==> config.mk <==
export PLATFORM = ihp-sg13g2
export DESIGN_NAME = rate_limit_scheduler
export DESIGN_NICKNAME = d
export VERILOG_FILES = /design/src/rtl/rate_limit_scheduler.sv
export SDC_FILE = /design/constraint.sdc
export NUM_CORES = 1
export LEC_CHECK = 0
export BUFFER_PORTS_ARGS = -buffer_cell sg13g2_buf_2
export CORE_MARGIN = 20
export CORE_UTILIZATION = 60
export DETAILED_ROUTE_END_ITERATION = 6
export HOLD_SLACK_MARGIN = 0.1
export PLACE_DENSITY = 0.84
export SLEW_MARGIN = 20
export SYNTH_ARGS = -nofsm -noshare
export SYNTH_HDL_FRONTEND = slang
export SYNTH_SLANG_ARGS = --single-unit
==> constraint.sdc <==
create_clock -name clk -period 3.4 [get_ports clk]
set_clock_uncertainty 0.15 [all_clocks]
set_input_delay 0.34 -clock clk [delete_from_list [all_inputs] [get_ports clk]]
set_output_delay 0.34 -clock clk [all_outputs]
set_load 0.01 [all_outputs]
==> src/rtl/rate_limit_scheduler.sv <==
// rate_limit_scheduler: four slew-limited channels sharing one round-robin step engine
//   clk          rising-edge clock
//   rst          asynchronous active-low reset
//   req_valid    load request present; req_ready accepts it (low only when req_ch is being stepped)
//   req_ch       channel addressed by the load
//   req_target   new 6-bit unsigned target
//   req_step     per-step slew limit, 0..7
//   ch_out       packed current values, ch_out[6i+5:6i] is channel i
//   ch_busy      channel i is ramping toward its target
//   ch_done      one-cycle pulse when channel i reaches its target
//   grant_valid  a channel is stepped this cycle, grant_ch names it
module rate_limit_scheduler #(
  parameter int NUM_CH = 4
) (
  input  logic              clk,
  input  logic              rst,
  input  logic              req_valid,
  output logic              req_ready,
  input  logic [1:0]        req_ch,
  input  logic [5:0]        req_target,
  input  logic [2:0]        req_step,
  output logic [6*NUM_CH-1:0] ch_out,
  output logic [NUM_CH-1:0] ch_busy,
  output logic [NUM_CH-1:0] ch_done,
  output logic              grant_valid,
  output logic [1:0]        grant_ch
);
  typedef enum logic {IDLE, RAMP} ch_state_t;
  ch_state_t         st [NUM_CH];
  ch_state_t         st_n [NUM_CH];
  logic [5:0]        cur [NUM_CH];
  logic [5:0]        cur_n [NUM_CH];
  logic [5:0]        tgt [NUM_CH];
  logic [5:0]        tgt_n [NUM_CH];
  logic [2:0]        stp [NUM_CH];
  logic [2:0]        stp_n [NUM_CH];
  logic [NUM_CH-1:0] done, done_n;
  logic [1:0]        rr, rr_n;
  logic [6:0]        up, dn;
  logic [5:0]        nxt;
  logic              accept;
  for (genvar i = 0; i < NUM_CH; i++) begin : g_out
    assign ch_out[6*i +: 6] = cur[i];
    assign ch_busy[i] = st[i] == RAMP;
  end
  assign ch_done = done;
  assign grant_valid = |ch_busy;
  assign req_ready = !(grant_valid && req_ch == grant_ch);
  assign accept = req_valid && req_ready;
  // Descending scan so the last hit is the busy channel closest to rr.
  always_comb begin
    grant_ch = rr;
    for (int k = NUM_CH - 1; k >= 0; k--)
      if (ch_busy[rr + 2'(k)]) grant_ch = rr + 2'(k);
  end
  // 7-bit arithmetic: overshoot shows up as >63 going up or negative going down, then clamps to tgt.
  always_comb begin
    up = {1'b0, cur[grant_ch]} + {4'b0, stp[grant_ch]};
    dn = {1'b0, cur[grant_ch]} - {4'b0, stp[grant_ch]};
    nxt = tgt[grant_ch] > cur[grant_ch]
        ? (up > {1'b0, tgt[grant_ch]} ? tgt[grant_ch] : up[5:0])
        : ($signed(dn) < $signed({1'b0, tgt[grant_ch]}) ? tgt[grant_ch] : dn[5:0]);
  end
  // A load never collides with the granted channel (req_ready), so both updates can coexist.
  always_comb begin
    cur_n = cur;
    tgt_n = tgt;
    stp_n = stp;
    st_n = st;
    done_n = '0;
    rr_n = rr;
    if (grant_valid) begin
      cur_n[grant_ch] = nxt;
      rr_n = grant_ch + 2'd1;
      if (nxt == tgt[grant_ch]) begin
        st_n[grant_ch] = IDLE;
        done_n[grant_ch] = 1'b1;
      end
    end
    if (accept) begin
      tgt_n[req_ch] = req_target;
      stp_n[req_ch] = req_step;
      st_n[req_ch] = (req_target != cur[req_ch] && |req_step) ? RAMP : IDLE;
      done_n[req_ch] = req_target == cur[req_ch];
    end
  end
  always_ff @(posedge clk or negedge rst)
    if (!rst) begin
      cur <= '{default: '0};
      tgt <= '{default: '0};
      stp <= '{default: '0};
      st <= '{default: IDLE};
      done <= '0;
      rr <= '0;
    end else begin
      cur <= cur_n;
      tgt <= tgt_n;
      stp <= stp_n;
      st <= st_n;
      done <= done_n;
      rr <= rr_n;
    end
endmodule

==> results of run 1 <==
==> per-stage QoR <==
step / hold slack (ps) / std cells / utilization / setup slack [ps] / cell area [µm²]
final: 136.7 / 613 / 0.6950 / 239.0 / 9734
after global routing: 121.9 / 613 / 0.6950 / 87.96 / 9734
after CTS: 127.0 / 603 / 0.6887 / 12.32 / 9645
after detailed placement: 157.5 / 566 / 0.6452 / 35.73 / 9036
after global placement: 151.5 / 566 / 0.6452 / 151.3 / 9036
after floorplan: 134.4 / 506 / - / 728.5 / 8646
==> worst max path at each step <==
stage                     startpoint    endpoint  slack [ps]  depth (start not counted)
after floorplan           ch_busy[3]  ch_out[13]         730                         17
after global placement    ch_busy[3]  ch_busy[2]         150                         14
after detailed placement  ch_busy[0]  ch_busy[2]          40                         14
after CTS                 ch_busy[0]  ch_busy[2]          10                         14
after global routing      ch_busy[0]   ch_out[1]          90                         17
final                     ch_busy[3]   ch_out[1]         240                         16
==> kinds of logic (layout without fill, tap and decap cells) <==
group | count (synthesis) | count (layout) | synth area share
AND/OR/NAND/NOR | 150 | 150 | 0.1494
AO/OA/AOI/OAI | 112 | 112 | 0.1305
buffers and inverters | 88 | 195 | 0.08101
flip-flops | 70 | 70 | 0.3967
multiplexers | 63 | 63 | 0.2038
XOR/XNOR | 23 | 23 | 0.03862
==> layout make-up <==
cell class | instances | area, µm² | share of cell area
Clock buffer | 17 | 391.9 | 0.04026
Clock inverter | 10 | 54.43 | 0.005592
Inverter | 56 | 317.5 | 0.03262
Multi-Input combinational cell | 348 | 4516 | 0.4639
Sequential cell | 70 | 3429 | 0.3523
Timing Repair Buffer | 112 | 1025 | 0.1053
==> cell usage in the layout, fill, tap and decap left out, drive strengths merged <==
cell and n:
dlygate4sd3 10, nand2 49, nand2b 9, nand3 9, nor2 35, nand4 4, buf 119, nand3b 5
dfrbpq 70, o21ai 57, and4 2, nor3 15, a21oi 30, mux4 31, and2 4, inv 66
mux2 32, or4 1, a21o 4, a22oi 9, xor2 3, nor2b 5, or2 6, or3 5
nor4 1, xnor2 20, a221oi 12
==> metal layers <==
layer,track usage,routed length [µm],vias up
Metal1,-,-,2068
Metal2,0.2707,9496,2077
Metal3,0.1393,7509,273
Metal4,0.004059,1586,4
Metal5,0,5,-
==> sequential cells by signal, summed over array words and instances (netlist names) <==
signal / flops
stp: 12
tgt: 24
ch_out: 24
ch_done: 4
ch_busy: 4
rr: 2
==> worst reg2reg max path, stage by stage (launching register included) <==
cell      delay [ps]
dfrbpq_1         250
or3_1            140
and4_2           210
nor2_2            90
inv_8             60
buf_2            190
mux4_1           330
xnor2_1          210
or3_1            160
nand4_1          170
a21oi_2          180
a221oi_1         120
or3_2            220
a21oi_2          160
nor3_1            70
a221oi_1         210
a21oi_1          120
==> what timing repair did <==
action                                 CTS  global route
gates resized for setup                  0             1
setup endpoints to repair                0            32
setup buffers                            0            10
endpoints found under the hold margin   38             0
hold buffers                            10             0
==> results.md, run 1 <==
* Status: finished, violations left
* Violated checks: fanout limit
* Primary FF master, synth: dfrbpq_1
* Ant. Diodes at 0
* First-pass GRT wire length at 28,840 µm
* Synth top area share at 0.3967
* Achievable Freq at roughly 0.32 GHz
* Reg-to-reg endpoint: ch_out[1]
* Remaining antenna violation count at 0
* Layout fillers at between 600 and 700
* Syn Inst Count at 506
* Die height at ~160 µm
* Via count at roughly 4,400
* Worst-path cell chain: or3_1 -> and4_2 -> nor2_2 -> inv_8 -> buf_2 -> mux4_1 -> xnor2_1 -> or3_1 -> nand4_1 -> a21oi_2 -> a221oi_1 -> or3_2 -> a21oi_2 -> nor3_1 -> a221oi_1 -> a21oi_1
* Routed WL at about 19,000 µm
* DR pass1 iterations at 5
* Total CTS buffers at 17
* Syn nets at between 500 and 600
* Crit-path max FO at 8
* Routed len/inst at 30.34 µm
* FP Rows at 31
* Period minus WS final at roughly 3200 ps
* Sequential share of the synthesized area at 0.3967
* GP Congestion at about 0.48
* Port Buffer Count at 49
* Worst hold path type: in2reg
* Hold depth at 3
* Max-fanout violation count at 1
* Worst Max-Slew Pin Slew at 527.7 ps
* CP arrival at around 3200 ps
* Root buffer cell: buf_4
* Clock Pin Slew Worst Setup and Hold Paths at approximately 30 ps
* Reg-to-Reg Start: ch_busy[3]
* CTS tree: done
* Residual DRC at 0
* Die width at 160.0 µm
* FF-to-FF path depth at 16
* Largest net degree at the start of global routing at 17
* Full die area at between 20,000 and 30,000 µm²
* Critical path required time at 3450 ps
* Hold path startpoint: req_ch[0]
* Nets at roughly 620
* Hold EP: ch_done[3]
* GRT Total Usage at 0.09939
* Synth area leader: dfrbpq_1
* Max Cap Viol at 0
* Vias in the first global route at just over 4,000
* Slew Limit Fails at 0
* Synth Area per Inst at 17.09 µm²
* CTS H-tree lvls at 4
* Setup CP Type: reg2reg
* Total congestion overflow at 0
* DR vias/cell at ~7.2
* Rel. slew slack at 0.7896
* Initial Util at 0.6173
* Yosys reg bits at 70
* Bufs on Longest Clock Path at 2
* Period utilization at 0.9297
* Setup TNS Final at 0 ps
* Taps Inserted at 0
* Most common cell in the netlist: dfrbpq_1
* Cell family with most CP delay: simple AND/OR/NAND/NOR gates
* Area growth from synthesis to layout at 12.59%
* 1st-iter DRT viols at roughly 400
* Buf/Inv on CP at 2
* FF-to-FF setup slack at around 240 ps
* Unique masters post-synth at 37
* Post-DP HPWL at 14,410 µm
* Ys Warns at 1
* CTS Sinks at 70
* Final hold vios at 0
* Initial antenna violation count at 0
* Area contributors post-synth: dfrbpq_1 40%, mux4_1 14%, mux2_1 6.7%
* Total I/O pin count at 50
* Largest stage delay, worst path at 330 ps
* Share of layout cells above drive strength 1 at 0.1403
* Cell Area, Synth at ~8600 µm²
* RSZ-0062 raised after global routing: no
* Setup violations, final at 0
* Synth cell count leaders: 70 x dfrbpq_1, 57 x o21ai_1, 55 x inv_1
* Nature of the critical path endpoint: flip-flop
* Later-pin clock latency in the skew report at 350 ps
* Core area at roughly 14,000 µm²
* Crit-path slowest cell: mux4_1
* Startpoint Class: flip-flop
Power of run 1 is not shown: default switching activity piles up to over one toggle a cycle in this logic, so the estimate is an artifact.
==> run 2: changes to the inputs <==
--- a/config.mk
+++ b/config.mk
@@ -5,6 +5,7 @@
 export SDC_FILE = /design/constraint.sdc
 export NUM_CORES = 1
 export LEC_CHECK = 0
+export ABC_AREA = 1
 export BUFFER_PORTS_ARGS = -buffer_cell sg13g2_buf_2
 export CORE_MARGIN = 20
 export CORE_UTILIZATION = 60
==> run 2 against run 1 <==
The run ends with fanout limit, setup timing unresolved. Hold slack got worse by 14 ps. First-iteration DRC count increased by 42%. Register-to-register slack got worse by 360 ps. Final cell count increased by 31%. Maximum frequency decreased by 10%. Critical path type unchanged. Largest cell class unchanged. Highest routed layer unchanged.
==> results.md, run 2 <==
* Synth top area share at 0.4088
* Setup violations, final at 8
* Synth area leader: dfrbpq_1
* Worst hold path type: in2reg
* DR pass1 iterations at 5
* Post-placement cell count at just over 700
* Clock Pin Slew Worst Setup and Hold Paths at 30 ps
* Initial antenna violation count at 0
* Largest net degree at the start of global routing at 17
* Status: finished, violations left
* Slew Limit Fails at 0
* Syn Inst Count at approximately 660
* WHS at between 100 and 150 ps
* Setup WS post-layout at -118.3 ps
* Syn nets at 670
* Rel. slew slack at 0.7826
* Worst path most repeated cell: nand2_2
* Die width at approximately 160 µm
* Area growth from synthesis to layout at 19.12%
* Count of non-filler cells in the finished layout at between 800 and 900
* CTS H-tree lvls at 4
* Via count at ~5,200
* Root buffer cell: buf_4
* Bufs on Longest Clock Path at 2
* Final design utilization at 0.7463
* Synth Area per Inst at ~13 µm²
* Core area at between 10,000 and 15,000 µm²
* Period minus WS final at 3518 ps
* Worst Max-Slew Pin Slew at 545.0 ps
* Metal2 Routed Length at about 10,000 µm
* Full die area at 25,040 µm²
* Nets at 811
* CP arrival at between 3000 and 4000 ps
* Metal4 Wirelength at approximately 2000 µm
* Cell Area, Synth at approximately 8400 µm²
* 1st-iter DRT viols at around 560
* Largest stage delay, worst path at about 240 ps
* Total I/O pin count at 50
* Most common cell in the netlist: nand2_1
* CTS Sinks at 70
* Critical path required time at around 3500 ps
* Max Cap Viol at 0
* Port Buffer Count at 49
* Crit-path max FO at 8
* Total congestion overflow at 0
* Unique masters post-synth at 31
* Synth cell count leaders: 185 x nand2_1, 72 x nor2_1, 70 x dfrbpq_1
* Cell family with most CP delay: simple AND/OR/NAND/NOR gates
* Taps Inserted at 0
* Most common cell after layout, fill and taps aside: nand2_1
* Later-pin clock latency in the skew report at about 330 ps
* Routed len/inst at between 20 and 30 µm
* Routed Metal3 length at 8538 µm
* Total CTS buffers at 17
* Residual DRC at 0
* DR vias/cell at between 6 and 7
* RSZ-0062 raised after global routing: yes
* Crit-path slowest cell: dfrbpq_2
* Vias in the first global route at roughly 4,500
* GRT Total Usage at 0.1052
* Violated checks: fanout limit, setup timing
* Remaining antenna violation count at 0
* Final hold vios at 0
* GP Congestion at ~0.50
* CTS tree: done
* Achievable Freq at around 0.28 GHz
* Post-DP HPWL at between 15,000 and 20,000 µm
* Nature of the critical path endpoint: flip-flop
* Share of layout cells above drive strength 1 at 0.2087
* Area contributors post-synth: dfrbpq_1 41%, nand2_1 16%, nand3_1 6.8%
* FP Rows at 30
* Period utilization at 1.035
* Startpoint Class: flip-flop
* Routed WL at 20,640 µm
* Most frequent cells in the layout: 155 x nand2_1, 79 x buf_1, 68 x dfrbpq_1
* Yosys reg bits at 70
* Ant. Diodes at 0
* Primary FF master, synth: dfrbpq_1
* Buf/Inv on CP at 6
* Sequential share of the synthesized area at 0.4088
* Die height at between 150 and 200 µm
* Setup CP Type: reg2reg
* Initial Util at 0.6266
* Max-fanout violation count at 1
* Ys Warns at 1
* First-pass GRT wire length at between 20,000 and 30,000 µm
run 2: cell types whose count changed after synthesis, moves of 9 or more:
cell and change:
a21oi_1 +14, a221oi_1 -11, inv_1 -10, mux2_1 -32, mux4_1 -31, nand2_1 +137, nand2_2 +23, nand3_1 +54
nor2_1 +39, nor2b_1 +18, nor3_1 -9, o21ai_1 -20
run 2: final cells by class:
type / instances / area [µm²]
multi-input combinational: 508 / 4507
timing repair buffer: 152 / 1326
clock buffer: 17 / 391.9
fill: 605 / 3397
sequential: 70 / 3433
inverter: 48 / 281.2
clock inverter: 10 / 54.43
run 2: worst paths after layout:
path | start | endpoint | slack [ps] | depth (start not counted)
worst max-delay path | rr[0] | ch_busy[1] | -120 | 33
worst min-delay path | req_target[4] | tgt[22] | 120 | 3
worst max register to register | rr[0] | ch_busy[1] | -120 | 33
worst min register to register | stp[3] | stp[3] | 140 | 2
max in group asynchronous | rst | stp[4] | 1730 | 6
min in group asynchronous | rst | tgt[20] | 470 | 2
run 2: cells by family after synthesis:
| logic type | share of synthesized area |
|---|---|
| xor+xnor | 0.02595 |
| simple gates | 0.3839 |
| compound gates | 0.1098 |
| buf+inv | 0.07159 |
| flops | 0.4088 |
run 2: through the flow:
step                instance area, µm²  setup WS [ps]  TNS [ps]
detailed placement                8822         -170.0     -1172
CTS                               9411          14.32         0
global placement                  8822         -46.49    -153.5
finish                            9994         -118.3    -711.9
floorplan                         8390          548.1         0
global route                      9994         -343.9     -2735
run 2: routing by layer:
metal   vias up  track usage  share of wire
Metal1     2460            -              -
Metal4        9     0.002960          0.096
Metal2     2370       0.2690           0.49
Metal3      350       0.1612           0.41
Metal5        -            0         0.0025
run 2: tightest hold or removal path, cell delays in order:
cell and delay (ps):
buf_2 60, inv_1 90, o21ai_1 80
run 2: timing repair:
item,in CTS,in global routing
resized for setup,4,49
hold endpoints to repair,16,0
endpoints found under the setup margin,8,10
pin swaps,3,42
setup buffers,6,52
hold buffers,5,0
Power of run 2 is left out for the same reason.
==> run 3: changes to the inputs <==
--- a/config.mk
+++ b/config.mk
@@ -8,10 +8,10 @@
 export ABC_AREA = 1
 export BUFFER_PORTS_ARGS = -buffer_cell sg13g2_buf_2
 export CORE_MARGIN = 20
-export CORE_UTILIZATION = 60
+export CORE_UTILIZATION = 51
 export DETAILED_ROUTE_END_ITERATION = 6
 export HOLD_SLACK_MARGIN = 0.1
-export PLACE_DENSITY = 0.84
+export PLACE_DENSITY = 0.73
 export SLEW_MARGIN = 20
 export SYNTH_ARGS = -nofsm -noshare
 export SYNTH_HDL_FRONTEND = slang
==> run 3 against run 2 <==
The flow still finishes with violations (fanout limit, setup timing). Via count shrank 2.9%. Largest cell class unchanged. Non-clock buffer count is 9 higher. Die area up 13%. Core utilization down 12 points. Count of clock-buffer cells in the layout unchanged.
==> results.md, run 3 (synthesis results as in run 2) <==
* Status: finished, violations left
* Violated checks: fanout limit, setup timing
* Most common cell after layout, fill and taps aside: nand2_1
* Seq. cell area at 3433 µm²
* Reg-to-Reg Start: rr[0]
* Worst Max-Slew Pin Slew at 599.8 ps
* Setup TNS Final at -67.51 ps
* DR pass1 iterations at 5
* Largest stage delay, worst path at between 200 and 250 ps
* Die width at approximately 170 µm
* Most frequent cells in the layout: 168 x nand2_1, 94 x buf_1, 68 x dfrbpq_1
* DR vias/cell at 6.192
* Post-placement cell count at 720
* First-pass GRT wire length at 30,500 µm
* Taps Inserted at 0
* Port Buffer Count at 49
* 1st-iter DRT viols at ~360
* Die height at between 150 and 200 µm
* Hold depth at 3
* Setup WS post-layout at -26.38 ps
* RSZ-0062 raised after global routing: yes
* Final hold vios at 0
* Routed len/inst at about 24 µm
* GP Congestion at 0.5027
* Nets at a little over 800
* Share of layout cells above drive strength 1 at 0.1855
* Initial Util at 0.5268
* Rel. slew slack at 0.7608
* GRT Total Usage at 0.09398
* Critical path depth in cells at 33
* CTS tree: done
* Multi-input gate area at 4478 µm²
* Crit-path slowest cell: dfrbpq_2
* Max-fanout violation count at 1
* Achievable Freq at ~0.3 GHz
* Worst path most repeated cell: nand2_2
* Slew Limit Fails at 0
* FP Rows at 33
* Total I/O pin count at 50
* Startpoint Class: flip-flop
* Largest net degree at the start of global routing at 17
* Ant. Diodes at 0
* Buf/Inv on CP at 3
* Total congestion overflow at 0
* Later-pin clock latency in the skew report at between 300 and 400 ps
* Setup violations, final at 5
* FF-to-FF path depth at 33
* Via count at between 5,000 and 6,000
* Residual DRC at 0
* Initial antenna violation count at 0
* Post-DP HPWL at around 15,000 µm
* Core area at roughly 16,000 µm²
* Period utilization at 1.008
* Crit path from: rr[0]
* Full die area at between 20,000 and 30,000 µm²
* Count of non-filler cells in the finished layout at between 800 and 900
* Layout fillers at ~900
* Cell family with most CP delay: simple AND/OR/NAND/NOR gates
* Total CTS buffers at 17
* Nature of the critical path endpoint: flip-flop
* Crit-path max FO at 7
* Bufs on Longest Clock Path at 2
* Hold path startpoint: req_target[5]
* Clock Pin Slew Worst Setup and Hold Paths at roughly 30 ps
* Max Cap Viol at 0
* Root buffer cell: buf_4
* Worst hold path type: in2reg
* Period minus WS final at 3426 ps
* Routed WL at slightly below 20,000 µm
* CP arrival at approximately 3500 ps
* CTS Sinks at 70
* Critical path required time at ~3500 ps
* Setup CP Type: reg2reg
* Area growth from synthesis to layout at 19.16%
* CTS H-tree lvls at 4
* Remaining antenna violation count at 0
* Vias in the first global route at 4,659
[run 3: layout make-up]
class | instances | area share
multi-input cells | 508 | 0.4479
flip-flops and latches | 70 | 0.3434
repair buffers | 161 | 0.1359
clock buffers | 17 | 0.03920
inverters | 48 | 0.02813
clock inverters | 10 | 0.005445
[run 3: metal layers]
metal	global-route usage	up-vias	routed length (µm)
Metal5	0	-	10
Metal4	0.0006448	2	1034
Metal3	0.1396	218	8415
Metal2	0.2491	2336	10350
Metal1	-	2484	-
[run 3: tightest hold or removal path, stage by stage]
cell	delay (ps)
buf_2	60
inv_1	100
a21oi_1	80
[run 3: what timing repair did]
action,CTS,global route
setup endpoints to repair,8,16
hold buffers,6,0
setup buffers,13,48
pin swaps,4,27
endpoints found under the hold margin,15,0
gates resized for setup,4,37
[run 3: final timing paths]
| path | to | slack [ps] |
|---|---|---|
| min in group asynchronous | tgt[23] | 450 |
| hold reg to reg | stp[5] | 140 |
| hold / removal | tgt[5] | 120 |
| setup reg to reg | ch_done[3] | -30 |
| max in group asynchronous | ch_busy[3] | 1670 |
| setup / recovery | ch_done[3] | -30 |
[run 3: through the flow]
step	worst slack (ps)	hold WS, ps	utilization	area, µm²
5_1_grt	-280.7	120.8	0.6277	9997
4_1_cts	22.50	109.4	0.5967	9504
2_1_floorplan	548.1	115.8	-	8390
3_3_place_gp	-60.92	127.9	0.5551	8842
6_report	-26.38	117.8	0.6277	9997
3_5_place_dp	-144.6	132.4	0.5551	8842
Power of run 3 is left out for the same reason.
